$ cat config.mk
export PLATFORM = asap7
export DESIGN_NAME = booth_mult_param
export DESIGN_NICKNAME = d
export VERILOG_FILES = /design/src/rtl/booth_mult_param.sv
export SDC_FILE = /design/constraint.sdc
export NUM_CORES = 1
export LEC_CHECK = 0
export BUFFER_PORTS_ARGS = -buffer_cell BUFx3_ASAP7_75t_R
export CAP_MARGIN = 25
export CORE_MARGIN = 3
export CORE_UTILIZATION = 40
export CORNER = WC
export CTS_BUF_LIST = BUFx4_ASAP7_75t_R BUFx8_ASAP7_75t_R
export CTS_CLUSTER_DIAMETER = 15
export DETAILED_ROUTE_END_ITERATION = 10
export SLEW_MARGIN = 40
export SYNTH_ARGS = -nofsm -noshare
export SYNTH_HDL_FRONTEND = slang
export SYNTH_SLANG_ARGS = --single-unit
$ cat constraint.sdc
# times in ps, capacitances in fF
create_clock -name clk -period 1806 [get_ports clk]
set_clock_uncertainty 15 [all_clocks]
set_input_delay 180.6 -clock clk [delete_from_list [all_inputs] [get_ports clk]]
set_output_delay 180.6 -clock clk [all_outputs]
set_load 1 [all_outputs]
$ cat src/rtl/booth_mult_param.sv
// booth_mult_param: sequential radix-2 Booth multiplier, WIDTH x WIDTH -> 2*WIDTH.
// Performs one Booth step per clock. Signed mode takes WIDTH steps and unsigned mode
// takes WIDTH+1 steps. The result is registered into high/low and marked by a
// one-cycle mult_end pulse.
// Optional feature macro: BOOTH_MULT_OVF_EN adds the ovf output, which flags a
// product that does not fit in WIDTH bits.
module booth_mult_param #(
   parameter int WIDTH = 32
) (
   input  logic             clk,
   input  logic             reset,
   input  logic             MultCtrl,
   input  logic             is_signed,
   input  logic [WIDTH-1:0] a,
   input  logic [WIDTH-1:0] b,
   output logic [WIDTH-1:0] high,
   output logic [WIDTH-1:0] low,
   output logic             busy,
   output logic             mult_end
`ifdef BOOTH_MULT_OVF_EN
   ,
   output logic             ovf
`endif
);

   // Extended operand width: one extra bit makes unsigned operands positive in two's complement
   localparam int E  = WIDTH + 1;
   // Product register: {accumulator E, multiplier E, guard 1}
   localparam int PW = 2 * E + 1;
   localparam int CW = $clog2(WIDTH + 2);

   typedef enum logic [0:0] {S_IDLE, S_RUN} state_t;

   state_t                  r_state;
   logic signed [E-1:0]     r_m;
   logic signed [E-1:0]     r_m_neg;
   logic        [PW-1:0]    r_p;
   logic        [CW-1:0]    r_cnt;
   logic                    r_sgn;
   logic        [WIDTH-1:0] r_high;
   logic        [WIDTH-1:0] r_low;
   logic                    r_busy;
   logic                    r_end;

   logic signed [E-1:0]     w_ext_a;
   logic signed [E-1:0]     w_neg_a;
   logic        [E-1:0]     w_ext_b;
   logic        [PW-1:0]    w_p_next;
   logic    [2*WIDTH-1:0]   w_prod;

   // One Booth step: a conditional add or subtract into the accumulator, then an arithmetic shift right
   function automatic logic [PW-1:0] booth_step(input logic [PW-1:0] p,
                                                input logic signed [E-1:0] m,
                                                input logic signed [E-1:0] m_neg);
      logic signed [E-1:0] upper;
      upper = p[PW-1 -: E];
      case (p[1:0])
         2'b01:   upper = upper + m;
         2'b10:   upper = upper + m_neg;
         default: upper = upper;
      endcase
      return {upper[E-1], upper, p[E:1]};
   endfunction

`ifdef BOOTH_MULT_OVF_EN
   // Product does not fit in WIDTH bits (signed: high is not a sign extension of low)
   function automatic logic ovf_of(input logic [2*WIDTH-1:0] prod, input logic sgn);
      if (sgn)
         return prod[2*WIDTH-1:WIDTH] != {WIDTH{prod[WIDTH-1]}};
      else
         return prod[2*WIDTH-1:WIDTH] != '0;
   endfunction

   logic r_ovf;
   assign ovf = r_ovf;
`endif

   assign w_ext_a  = is_signed ? {a[WIDTH-1], a} : {1'b0, a};
   assign w_neg_a  = -w_ext_a;
   assign w_ext_b  = is_signed ? {b[WIDTH-1], b} : {1'b0, b};
   assign w_p_next = booth_step(r_p, r_m, r_m_neg);
   // Signed mode stops one step early. The skipped step would only be a shift
   // (its two multiplier bits are equal sign bits), so the result is taken one bit higher.
   assign w_prod   = r_sgn ? w_p_next[2*WIDTH+1:2] : w_p_next[2*WIDTH:1];

   assign high     = r_high;
   assign low      = r_low;
   assign busy     = r_busy;
   assign mult_end = r_end;

   // Control FSM, Booth datapath and result registers; reset aborts any running operation
   always_ff @(posedge clk or negedge reset) begin
      if (!reset) begin
         r_state <= S_IDLE;
         r_m     <= '0;
         r_m_neg <= '0;
         r_p     <= '0;
         r_cnt   <= '0;
         r_sgn   <= 1'b0;
         r_high  <= '0;
         r_low   <= '0;
         r_busy  <= 1'b0;
         r_end   <= 1'b0;
`ifdef BOOTH_MULT_OVF_EN
         r_ovf   <= 1'b0;
`endif
      end else begin
         r_end <= 1'b0;
         case (r_state)
            S_IDLE: begin
               if (MultCtrl) begin
                  r_m     <= w_ext_a;
                  r_m_neg <= w_neg_a;
                  r_p     <= {{E{1'b0}}, w_ext_b, 1'b0};
                  r_cnt   <= is_signed ? CW'(WIDTH) : CW'(WIDTH + 1);
                  r_sgn   <= is_signed;
                  r_busy  <= 1'b1;
                  r_state <= S_RUN;
               end
            end
            S_RUN: begin
               r_p   <= w_p_next;
               r_cnt <= r_cnt - CW'(1);
               if (r_cnt == CW'(1)) begin
                  r_high  <= w_prod[2*WIDTH-1:WIDTH];
                  r_low   <= w_prod[WIDTH-1:0];
                  r_end   <= 1'b1;
                  r_busy  <= 1'b0;
                  r_state <= S_IDLE;
`ifdef BOOTH_MULT_OVF_EN
                  r_ovf   <= ovf_of(w_prod, r_sgn);
`endif
               end
            end
            default: r_state <= S_IDLE;
         endcase
      end
   end

endmodule

Word level (Yosys, flattened, before mapping)

Cells that the tools add are included.
Widths: inputs -> output; s select.

Bitwise operators: 1
Add/subtract/negate cells: 4
Equal/unequal tests: 5
Muxes and demuxes: 17
Reduce and logical (&&, ||, !) cells: 3

Operators by type and width:

| kind                | count |
|---|---|
| $pmux 67 s2         | 1 |
| $mux 67             | 1 |
| $add 33x33->33      | 2 |
| $mux 33             | 2 |
| $pmux 33 s2         | 1 |
| $mux 64             | 1 |
| $neg 33->33         | 1 |
| $pmux 6 s2          | 1 |
| $mux 1              | 7 |
| $eq 6x1->1 const B  | 1 |
| $mux 6              | 1 |
| $reduce_and 2->1    | 3 |
| $sub 6x1->6 const B | 1 |
| $pmux 1 s2          | 2 |
| $eq 2x1->1 const B  | 1 |
| $eq 2x2->1 const B  | 1 |
| $ne 2x1->1 const B  | 1 |
| $ne 2x2->1 const B  | 1 |
| $not 1->1           | 1 |

Word-level logic and storage cells: 40
Input bits: 68
Register bits after elaboration: 207

Logic depth before layout (Yosys ltp)

Gate-level depths: netlist of run 1.

Depth after elaboration: 3
Gate-level depth with buffers: 16
Mapped depth without buffers: 14

Worst setup path before layout of run 1

OpenSTA, ideal clock, no wires.

Path kind: input-to-reg
From: input port a[3]
To: register r_m_neg[31]
Required time: 1779.1 ps
Path buffers: 0
Arrival: 977.1 ps
Setup time: 11.9 ps
Path slack: 801.9 ps
Stages on the path: 11
Path through: OR5x1 -> OR5x1 -> OR5x1 -> OR5x1 -> OR4x1 -> OR5x1 -> OR3x1 -> OR3x1 -> OR3x1 -> AO21x1 -> OA21x2

Word-level cells in the longest chain between the ends: 2

Ends and longest elaborated chain:

| element              | line | text |
|---|---|---|
| from (decl)          | 14   | `input logic [WIDTH-1:0] a,` |
| $mux 33              | 78   | `assign w_ext_a = is_signed ? {a[WIDTH-1], a} : {1'b0, a};` |
| $neg 33->33          | 79   | `assign w_neg_a = -w_ext_a;` |
| to (signal assigned) | 113  | `r_m_neg <= w_neg_a;` |
| to (decl)            | 36   | `logic signed [E-1:0] r_m_neg;` |

No other way between the ends.
A chain may end at the register's enable or synchronous reset.

Final worst setup path of run 1

From: register r_p[0]
To: register r_high[30], in the netlist high[30]

Word-level cells in the longest chain between the ends: 3
Elaborated cells between the ends (all ways): 4

Ends and longest elaborated chain:

| element                                         | line | text |
|---|---|---|
| from (decl)                                     | 37   | `logic [PW-1:0] r_p;` |
| from (signal assigned)                          | 114  | `r_p <= {{E{1'b0}}, w_ext_b, 1'b0};` |
| from (signal assigned)                          | 122  | `r_p <= w_p_next;` |
| $eq 2x2->1 / $eq 2x1->1 (equally long branches) | 57   | `case (p[1:0])` |
| $pmux 33 s2 *                                   | 57   |  |
| $mux 64 *                                       | 84   | `assign w_prod = r_sgn ? w_p_next[2*WIDTH+1:2] : w_p_next[2*WIDTH:1];` |
| to (signal assigned)                            | 125  | `r_high <= w_prod[2*WIDTH-1:WIDTH];` |
| to (decl)                                       | 40   | `logic [WIDTH-1:0] r_high;` |

Every way passes the cells marked *; elsewhere a longest branch is shown, timed or not.

==> impl_metrics.csv, run 1 <==
group,metric,value,unit
timing,fin_crit_sh,0.587,
setup_path,crit_buf_inv,5,
grt,grt_first_pass_wirelength,7.77,mm
clocking,max-clock-path-buffers,3,
detailed_routing,drc_errors,0,
power_and_ir_drop,comb_power_share,0.640,
timing,setup_violations,0,
setup_path,critPathKind,"flip-flop to flip-flop",
grt,grt_overflow_total,0,
floorplan,die_height,28.6,um
run,max_cap_viols,0,
floorplan,initial_utilization,0.410,
power_and_ir_drop,cellPowerDensity,3840,nW/um2
clocking,clk_pin_slew_worst_paths,25,ps
clocking,cts_inserted_buffers,27,
setup_path,slowest_stage,"OR5x1",
finish,combined_area_of_the_multi_input_logic_cells,112,um2
grt,number_of_global_route_vias_before_repair,13500,
floorplan,dieWidth,28.6,um
yosys,synth-async-reset-ratio,1.00,
power_and_ir_drop,power.sequential.fraction,0.253,
yosys,syn_area,205,um2
clocking,clk_root_buffer_cell,"BUFx8",
timing,rsz0062_at_grt,"no",
detailed_routing,wirelength,5.15,mm
run_status,run_status,"finished clean",
placement,port-buffer-count,133,
clocking,clk-insertion-delay-late,125,ps
detailed_routing,dr.first_iter.drc_count,394,
timing,fin_setup_tns,0,ps
power_and_ir_drop,net-switching-power,0.000363,W
timing,fmax,944,MHz
yosys,postSynthCellCount,1549,
clocking,htree_num_levels,1,
power_and_ir_drop,max-vdd-ir-drop,1.09,mV
setup_path,worstPathRequired,1881,ps
finish,final_layout_size_suffix_gt1_frac,0.333,
yosys,synthesis.area_per_instance,0.132,um2
finish,filler_cell_count,2628,
detailed_routing,number_of_nets_with_antenna_violations_after_routing,0,
finish,finalNetCount,1912,
finish,design_area,236,um2
yosys,post_synth_num_cell_types,40,
floorplan,fp.dieArea,820,um2
placement,place_inst,1968,
placement,gp_congestion,0.577,
detailed_routing,total_number_of_vias,15800,
yosys,netlist_top_cells_area,"DFFASRHQNx1 (38%), OA211x2 (7.6%), AO21x1 (7.0%)",
placement,post_place_worst_slack,728,ps
grt,global_route.usage.total,0.0723,
timing,setup_slack,746,ps
detailed_routing,vias_per_cell,7.79,
floorplan,floorplan.rows,82,
yosys,ys_dominant_reg_cell,"DFFASRHQNx1",
setup_path,worst_setup_path_end_kind,"flip-flop",
timing,report.final.slew_viol_count,0,
clocking,cts.sink_count,205,
timing,layout_min_cycle_time,1060,ps
yosys,seq_area_frac_synth,0.379,
finish,sequential_cell_area,77.7,um2
power_and_ir_drop,power.leakage,2370,nW
power_and_ir_drop,netSwitchingFraction,0.401,
clocking,cts.hold.buffers_added,0,
yosys,share_of_the_synthesized_area_in_the_top_cell_type,0.379,
detailed_routing,detailedRoute.firstPassIterationCount,4,
yosys,synth.ff_latch_count,205,
yosys,count_leader_synth,"DFFASRHQNx1",
setup_path,crit_path_max_fanout,70,
setup_path,cp.arrival,1134,ps
yosys,synthDominantAreaCellType,"DFFASRHQNx1",
placement,postPlaceCellArea,226,um2
yosys,yosysWarnings,1,
timing,slew_headroom,0.345,
floorplan,design.core.area,500,um2
setup_path,timing.critical_path.cells,"BUFx5 -> INVx2 -> BUFx2 -> BUFx6f -> BUFx6f -> OA211x2 -> OR4x1 -> OR4x1 -> OR5x1 -> AND2x2 -> OA211x2 -> AND5x1 -> OR3x1 -> XNOR2x2 -> OA222x2",
clocking,post_cts_resize_count,0,
setup_path,path_delay_family,"simple AND/OR/NAND/NOR gates",
clocking,cts_tree,"done",
floorplan,ioPinCount,134,
yosys,ys_top_cells_by_count,"DFFASRHQNx1 (205), INVx1 (168), AO21x1 (164), OA211x2 (134), NAND2x1 (106)",
finish,final_cells,2026,
detailed_routing,detail_route.wl_per_cell,2.54,um
grt,maximum_number_of_pins_on_one_net_before_global_route_repair,74,
power_and_ir_drop,internal_power,0.000540,W
power_and_ir_drop,clock_power_share,0.107,
placement,post_detailed_placement_half_perimeter_wirelength,3.82,mm
setup_path,cp-start-kind,"flip-flop",
min_path,hold_class,"input pin to async pin",
clocking,post-cts-setup-buffer-count,0,
timing,report.final.hold_viol_count,0,
timing,final.hold.worst_slack,58.5,ps
finish,area_growth,15.0,%
setup_path,critical_path.max_stage_delay,90,ps
timing,tightest_slew,210,ps
finish,diode_count,0,
placed cells by master (no fill, tap or decap), types with 7 or more instances in the layout:
cell         Yosys  routed
AND2x2          35      35
AND3x1          98      98
AND4x1          48      48
AO21x1         164     164
AOI21x1         44      44
BUFx3            1     135
BUFx4            0       8
BUFx8            0      35
DFFASRHQNx1    205     205
INVx1          168     162
MAJx2           17      17
NAND2x1        106     106
NOR2x1          41      41
NOR3x1           7       7
OA211x2        134     134
OA21x2          88      88
OA31x2          12      12
OAI21x1         36      36
OR2x2           48      48
OR3x1           61      61
OR4x1           30      30
OR5x1           15      15
TIEHIx1          1     205
XNOR2x2         23      23
XOR2x2          29      29
power by group through the flow:
stage	combinational (W)	sequential [W]	clock [W]
after floorplan	0.000491	0.000221	0
after global placement	0.000568	0.000230	0
after detailed placement	0.000573	0.000230	0
after CTS	0.000574	0.000228	0.0000982
after global routing	0.000608	0.000233	0.000102
final	0.000579	0.000229	0.0000965
sequential cells by signal (all words and copies together) (netlist names):
register and flops:
busy 1, low 32, r_state 1, mult_end 1, high 32, r_p 66, r_m_neg 32, r_m 33
r_cnt 6, r_sgn 1
final timing paths:
kind,start,endpoint,slack (ps),cells after the start
max,r_p[0]$_DFFE_PN0P_,high[30]$_DFFE_PN0P_,746,15
min,reset,r_p[6]$_DFFE_PN0P_,59,1
max reg2reg,r_p[0]$_DFFE_PN0P_,high[30]$_DFFE_PN0P_,746,15
min reg2reg,r_p[3]$_DFFE_PN0P_,r_p[2]$_DFFE_PN0P_,68,1
max in group asynchronous,reset,r_m[6]$_DFFE_PN0P_,1495,4
min in group clk,r_p[3]$_DFFE_PN0P_,r_p[2]$_DFFE_PN0P_,68,1
routing by layer:
layer | up-vias | routed length (um) | track usage
M1 | 5864 | - | -
M2 | 8871 | 2210 | 0.189
M3 | 922 | 2240 | 0.130
M4 | 113 | 575 | 0.0222
M5 | 12 | 130 | 0.0122
M6 | 0 | 1 | 0
M7 | - | 0 | 0
layout make-up:
cell class	count	share of cell area
Sequential cell	205	0.329
Inverter	168	0.0318
Tie cell	205	0.0380
Clock inverter	7	0.00235
Multi-Input combinational cell	1070	0.476
Clock buffer	41	0.0282
Timing Repair Buffer	166	0.0736
Tap cell	164	0.0203
cell families after synthesis:
family | share of synthesized area
XOR/XNOR | 0.0407
flip-flops | 0.379
other | 0.000213
AND/OR/NAND/NOR | 0.222
AO/OA/AOI/OAI | 0.273
buffers and inverters | 0.0732
adder cells (fa/ha/maj) | 0.0119
metrics by stage:
step,utilization,power (W)
2_1_floorplan,-,0.000712
3_3_place_gp,0.450,0.000797
3_5_place_dp,0.453,0.000804
4_1_cts,0.467,0.000901
5_1_grt,0.472,0.000943
6_report,0.472,0.000905
Power figures use the tool's default switching activity.
==> inputs of run 2 (changes only) <==
Clock period 1806 ps to 1055 ps, I/O delays scaled along.
==> impl_metrics.csv, run 2 (synthesis results as in run 1) <==
group,metric,value,unit
placement,post_place_worst_slack,70.8,ps
clocking,clk_root_buffer_cell,"BUFx8",
timing,layout_min_cycle_time,893,ps
detailed_routing,detailedRoute.firstPassIterationCount,4,
clocking,cts_tree,"done",
power_and_ir_drop,total_power,0.00156,W
timing,fmax,1120,MHz
timing,report.final.slew_viol_count,0,
detailed_routing,drc_errors,0,
min_path,hold_class,"input pin to flip-flop",
setup_path,rr_startpoint,"r_p[1]$_DFFE_PN0P_",
detailed_routing,number_of_nets_with_antenna_violations_after_routing,0,
timing,slew_headroom,0.429,
run,max_cap_viols,0,
finish,final_cells,2047,
timing,tightest_slew,183,ps
detailed_routing,wirelength,5.14,mm
grt,number_of_global_route_vias_before_repair,13700,
finish,final_layout_size_suffix_gt1_frac,0.340,
timing,setup_violations,0,
finish,largest_register_ffs,66,
timing,setup_slack,162,ps
detailed_routing,m3RoutedLength,2.21,mm
floorplan,floorplan.rows,82,
clocking,htree_num_levels,1,
clocking,clk-insertion-delay-late,119,ps
timing,rsz0062_at_grt,"no",
clocking,cts_inserted_buffers,26,
placement,gp_congestion,0.591,
floorplan,die_height,28.6,um
run_status,run_status,"finished clean",
finish,mostFrequentLayoutCells,"DFFASRHQNx1 (205), TIEHIx1 (205), AO21x1 (164)",
grt,maximum_number_of_pins_on_one_net_before_global_route_repair,80,
placement,port-buffer-count,133,
finish,diode_count,0,
timing,report.final.hold_viol_count,0,
setup_path,worst_r2r_path_depth,14,
setup_path,critPathCapture,"high[31]$_DFFE_PN0P_",
setup_path,r2r-end,"high[31]$_DFFE_PN0P_",
setup_path,crit_path_max_fanout,57,
placement,post_detailed_placement_half_perimeter_wirelength,3.84,mm
grt,grt_overflow_total,0,
floorplan,fp.dieArea,820,um2
clocking,cts.sink_count,205,
timing,fin_crit_sh,0.847,
floorplan,design.core.area,500,um2
min_path,holdPathStages,3,
clocking,clk_pin_slew_worst_paths,22,ps
floorplan,ioPinCount,134,
power_and_ir_drop,max-vdd-ir-drop,1.92,mV
finish,max_flop_register,"r_p",
finish,finalNetCount,1934,
clocking,max-clock-path-buffers,3,
power_and_ir_drop,cellPowerDensity,6520,nW/um2
setup_path,worst_setup_path_end_kind,"flip-flop",
finish,area_growth,16.3,%
detailed_routing,detailed_routing_wirelength_on_m2,2.27,mm
setup_path,critPathKind,"flip-flop to flip-flop",
floorplan,initial_utilization,0.410,
detailed_routing,total_number_of_vias,15800,
setup_path,worstSetupStartpoint,"r_p[1]$_DFFE_PN0P_",
floorplan,dieWidth,28.6,um
detailed_routing,detail_route.wl_per_cell,2.51,um
grt,global_route.usage.total,0.0717,
placement,place_inst,1971,
setup_path,cp.arrival,967,ps
grt,grt_first_pass_wirelength,7.73,mm
timing,fin_setup_tns,0,ps
detailed_routing,dr.first_iter.drc_count,396,
setup_path,cp-start-kind,"flip-flop",
setup_path,r2r_setup_slack,162,ps
finish,reg.largest.list,"r_p: 66 flops, r_m: 33 flops",
detailed_routing,vias_per_cell,7.74,
detailed_routing,m4_wl_post_dr,534,um
power_and_ir_drop,power.leakage,2430,nW
setup_path,worstPathRequired,1129,ps
## run 2: cell types whose count changed in the layout (fill, tap and decap cells not counted), sizes merged
cell / change
BUF: +28
INV: -7
## run 2: stage by stage
step	utilization	hold slack [ps]	instance area, um2
floorplan	-	62.3	214
CTS	0.469	0.325	234
finish	0.477	22.1	239
detailed placement	0.453	70.1	227
global placement	0.450	69.7	225
global route	0.477	13.4	239
## run 2: area by class of cell
| class | instances | area, um2 |
|---|---|---|
| Clock buffer | 46 | 7.10 |
| Tie cell | 205 | 8.97 |
| Multi-Input combinational cell | 1070 | 112 |
| Inverter | 168 | 7.51 |
| Fill cell | 2639 | 261 |
| Sequential cell | 205 | 77.7 |
| Tap cell | 164 | 4.78 |
| Timing Repair Buffer | 189 | 20.2 |
## run 2: metal layers
| layer | track usage | up-vias |
|---|---|---|
| M1 | - | 5907 |
| M2 | 0.190 | 8957 |
| M3 | 0.125 | 868 |
| M4 | 0.0226 | 102 |
| M5 | 0.0137 | 6 |
| M6 | 0 | 0 |
| M7 | 0 | - |
## run 2: report_power, final
part           leakage, nW  internal (W)  switching, W
registers              485      0.000315     0.0000773
clock network          130     0.0000992     0.0000633
logic                 1810      0.000520      0.000478
total                 2430      0.000934      0.000618
## run 2: worst min-delay path by stage
stage	startpoint	endpoint	slack, ps
5_1_grt	a[14]	r_m[14]$_DFFE_PN0P_	13
6_report	a[25]	r_m[25]$_DFFE_PN0P_	22
3_3_place_gp	low[31]$_DFFE_PN0P_	low[31]$_DFFE_PN0P_	70
3_5_place_dp	r_m_neg[32]$_DFFE_PN0P_	r_m_neg[32]$_DFFE_PN0P_	70
4_1_cts	a[1]	r_m[1]$_DFFE_PN0P_	0.3
2_1_floorplan	reset	busy$_DFFE_PN0P_	62
## run 2: critical path, stage by stage (launching register included)
cell	delay (ps)
DFFASRHQNx1	105
BUFx5	75
OA21x2	71
OR2x2	41
FAx1	54
INVx1	38
OA31x2	43
OA31x2	45
OA211x2	63
OA221x2	67
AND3x1	44
OR4x1	62
AND4x1	37
NOR3x1	23
OA31x2	46
## run 2: timing repair
item | CTS | global route
setup buffers | 0 | 0
gates resized for setup | 0 | 0
endpoints found under the hold margin | 45 | 22
hold buffers | 9 | 4
==> inputs of run 3 (changes only) <==
Clock period 1055 ps to 765 ps, I/O delays scaled along.
==> impl_metrics.csv, run 3 (synthesis results as in run 1) <==
group,metric,value,unit
power_and_ir_drop,max-vdd-ir-drop,2.91,mV
detailed_routing,detailedRoute.firstPassIterationCount,4,
placement,gp_congestion,0.593,
min_path,holdPathEnd,"r_m_neg[32]$_DFFE_PN0P_",
floorplan,design.core.area,500,um2
setup_path,cp-start-kind,"flip-flop",
timing,tightest_slew,180,ps
min_path,min-delay-start,"a[31]",
floorplan,dieWidth,28.6,um
timing,slew_headroom,0.437,
clocking,cts.sink_count,205,
run_status,run_status,"finished with violations",
power_and_ir_drop,cellPowerDensity,8950,nW/um2
placement,post_detailed_placement_half_perimeter_wirelength,3.96,mm
finish,mostFrequentLayoutCells,"DFFASRHQNx1 (205), TIEHIx1 (205), BUFx2 (182)",
setup_path,worst_setup_path_end_kind,"flip-flop",
setup_path,worst_r2r_path_depth,12,
grt,maximum_number_of_pins_on_one_net_before_global_route_repair,97,
timing,fin_crit_sh,1.01,
setup_path,rr_startpoint,"r_p[1]$_DFFE_PN0P_",
setup_path,r2r-end,"high[30]$_DFFE_PN0P_",
setup_path,critPathKind,"flip-flop to flip-flop",
placement,port-buffer-count,133,
finish,largest_register_ffs,66,
grt,number_of_global_route_vias_before_repair,14400,
detailed_routing,number_of_nets_with_antenna_violations_after_routing,0,
floorplan,initial_utilization,0.410,
clocking,cts_inserted_buffers,27,
clocking,clk-insertion-delay-late,124,ps
min_path,hold_class,"input pin to flip-flop",
finish,final_layout_size_suffix_gt1_frac,0.406,
finish,final_cells,2242,
clocking,htree_num_levels,1,
detailed_routing,total_number_of_vias,16700,
finish,finalNetCount,2126,
run,max_cap_viols,0,
finish,area_growth,24.3,%
detailed_routing,drc_errors,0,
setup_path,cp.arrival,855,ps
timing,setup_slack,-11.2,ps
clocking,clk_pin_slew_worst_paths,23,ps
min_path,holdPathStages,4,
finish,filler_cell_count,2693,
finish,sequential_cell_area,77.7,um2
power_and_ir_drop,power.leakage,2720,nW
clocking,clk_root_buffer_cell,"BUFx8",
setup_path,r2r_setup_slack,-11,ps
finish,reg.largest.list,"r_p: 66 flops, r_m: 33 flops",
grt,global_route.usage.total,0.0743,
timing,report.final.slew_viol_count,0,
power_and_ir_drop,total_power,0.00228,W
grt,grt_first_pass_wirelength,8.03,mm
timing,layout_min_cycle_time,776,ps
run_status,violations,"negative setup slack",
detailed_routing,dr.first_iter.drc_count,379,
floorplan,fp.dieArea,820,um2
floorplan,ioPinCount,134,
detailed_routing,vias_per_cell,7.45,
clocking,max-clock-path-buffers,3,
floorplan,floorplan.rows,82,
detailed_routing,detail_route.wl_per_cell,2.36,um
clocking,cts_tree,"done",
timing,rsz0062_at_grt,"yes",
finish,combined_area_of_the_multi_input_logic_cells,113,um2
setup_path,crit_path_max_fanout,6,
placement,place_inst,2100,
timing,report.final.hold_viol_count,0,
setup_path,worstPathRequired,844,ps
finish,utilization,0.510,
floorplan,die_height,28.6,um
finish,diode_count,0,
detailed_routing,wirelength,5.30,mm
grt,grt_overflow_total,0,
finish,max_flop_register,"r_p",
timing,fmax,1290,MHz
timing,setup_violations,7,
-- run 3: cell count changes in the layout (fill, tap and decap cells not counted), sizes merged --
cell | before | now
INV | 168 | 181
BUF | 235 | 417
-- run 3: worst max-delay path by stage --
stage,from,slack (ps),cells past startpoint,end
floorplan,a[4],-87,11,r_m_neg[31]$_DFFE_PN0P_
detailed placement,a[4],-21,12,r_m_neg[31]$_DFFE_PN0P_
global route,r_p[1]$_DFFE_PN0P_,-26,13,high[31]$_DFFE_PN0P_
global placement,a[4],-14,12,r_m_neg[31]$_DFFE_PN0P_
CTS,r_p[1]$_DFFE_PN0P_,-9,12,high[30]$_DFFE_PN0P_
finish,r_p[1]$_DFFE_PN0P_,-11,12,high[30]$_DFFE_PN0P_
-- run 3: through the flow --
step / cell area (um2) / setup TNS, ps / hold slack (ps) / setup WS [ps]
4_1_cts: 250 / -29.4 / 5.77 / -9.03
2_1_floorplan: 214 / -1003 / 33.3 / -86.6
5_1_grt: 255 / -247 / 7.13 / -26.4
3_3_place_gp: 235 / -29.8 / 69.3 / -14.3
3_5_place_dp: 237 / -77.4 / 69.7 / -20.9
6_report: 255 / -35.9 / 13.2 / -11.2
-- run 3: per-layer routing --
| metal | up-vias | global-route usage | wire (um) |
|---|---|---|---|
| M2 | 9305 | 0.190 | 2250 |
| M1 | 6294 | - | - |
| M3 | 973 | 0.136 | 2340 |
| M4 | 131 | 0.0219 | 548 |
| M7 | - | 0 | 0 |
| M6 | 0 | 0 | 0 |
| M5 | 10 | 0.0144 | 156 |
-- run 3: layout make-up --
| class | instances | share of cell area |
|---|---|---|
| clock buffer | 37 | 0.0245 |
| clock inverter | 13 | 0.00355 |
| inverter | 168 | 0.0297 |
| multi-input combinational | 1070 | 0.442 |
| sequential | 205 | 0.305 |
| tap | 164 | 0.0188 |
| tie | 205 | 0.0352 |
| timing repair buffer | 380 | 0.141 |
-- run 3: report_power, final --
group	switching [W]	internal, W	total (W)
clock network	0.0000953	0.000127	0.000222
logic	0.000695	0.000823	0.00152
registers	0.000104	0.000435	0.000539
total	0.000894	0.00138	0.00228
-- run 3: timing repair --
action	4_1_cts	5_1_grt
hold buffers	70	1
setup buffers	4	3
endpoints found under the setup margin	10	31
pin swaps	10	14
cloned	1	0
endpoints found under the hold margin	153	21
-- run 3: worst max-delay path: stages (launching register included) --
cell         delay, ps
DFFASRHQNx1        102
BUFx6f              44
BUFx6f              33
OA211x2             50
OR4x1               65
OR4x1               70
OR5x1               79
AND2x2              40
OA211x2             57
AND5x2              45
OR3x1               46
XNOR2x2             47
OA222x2             48
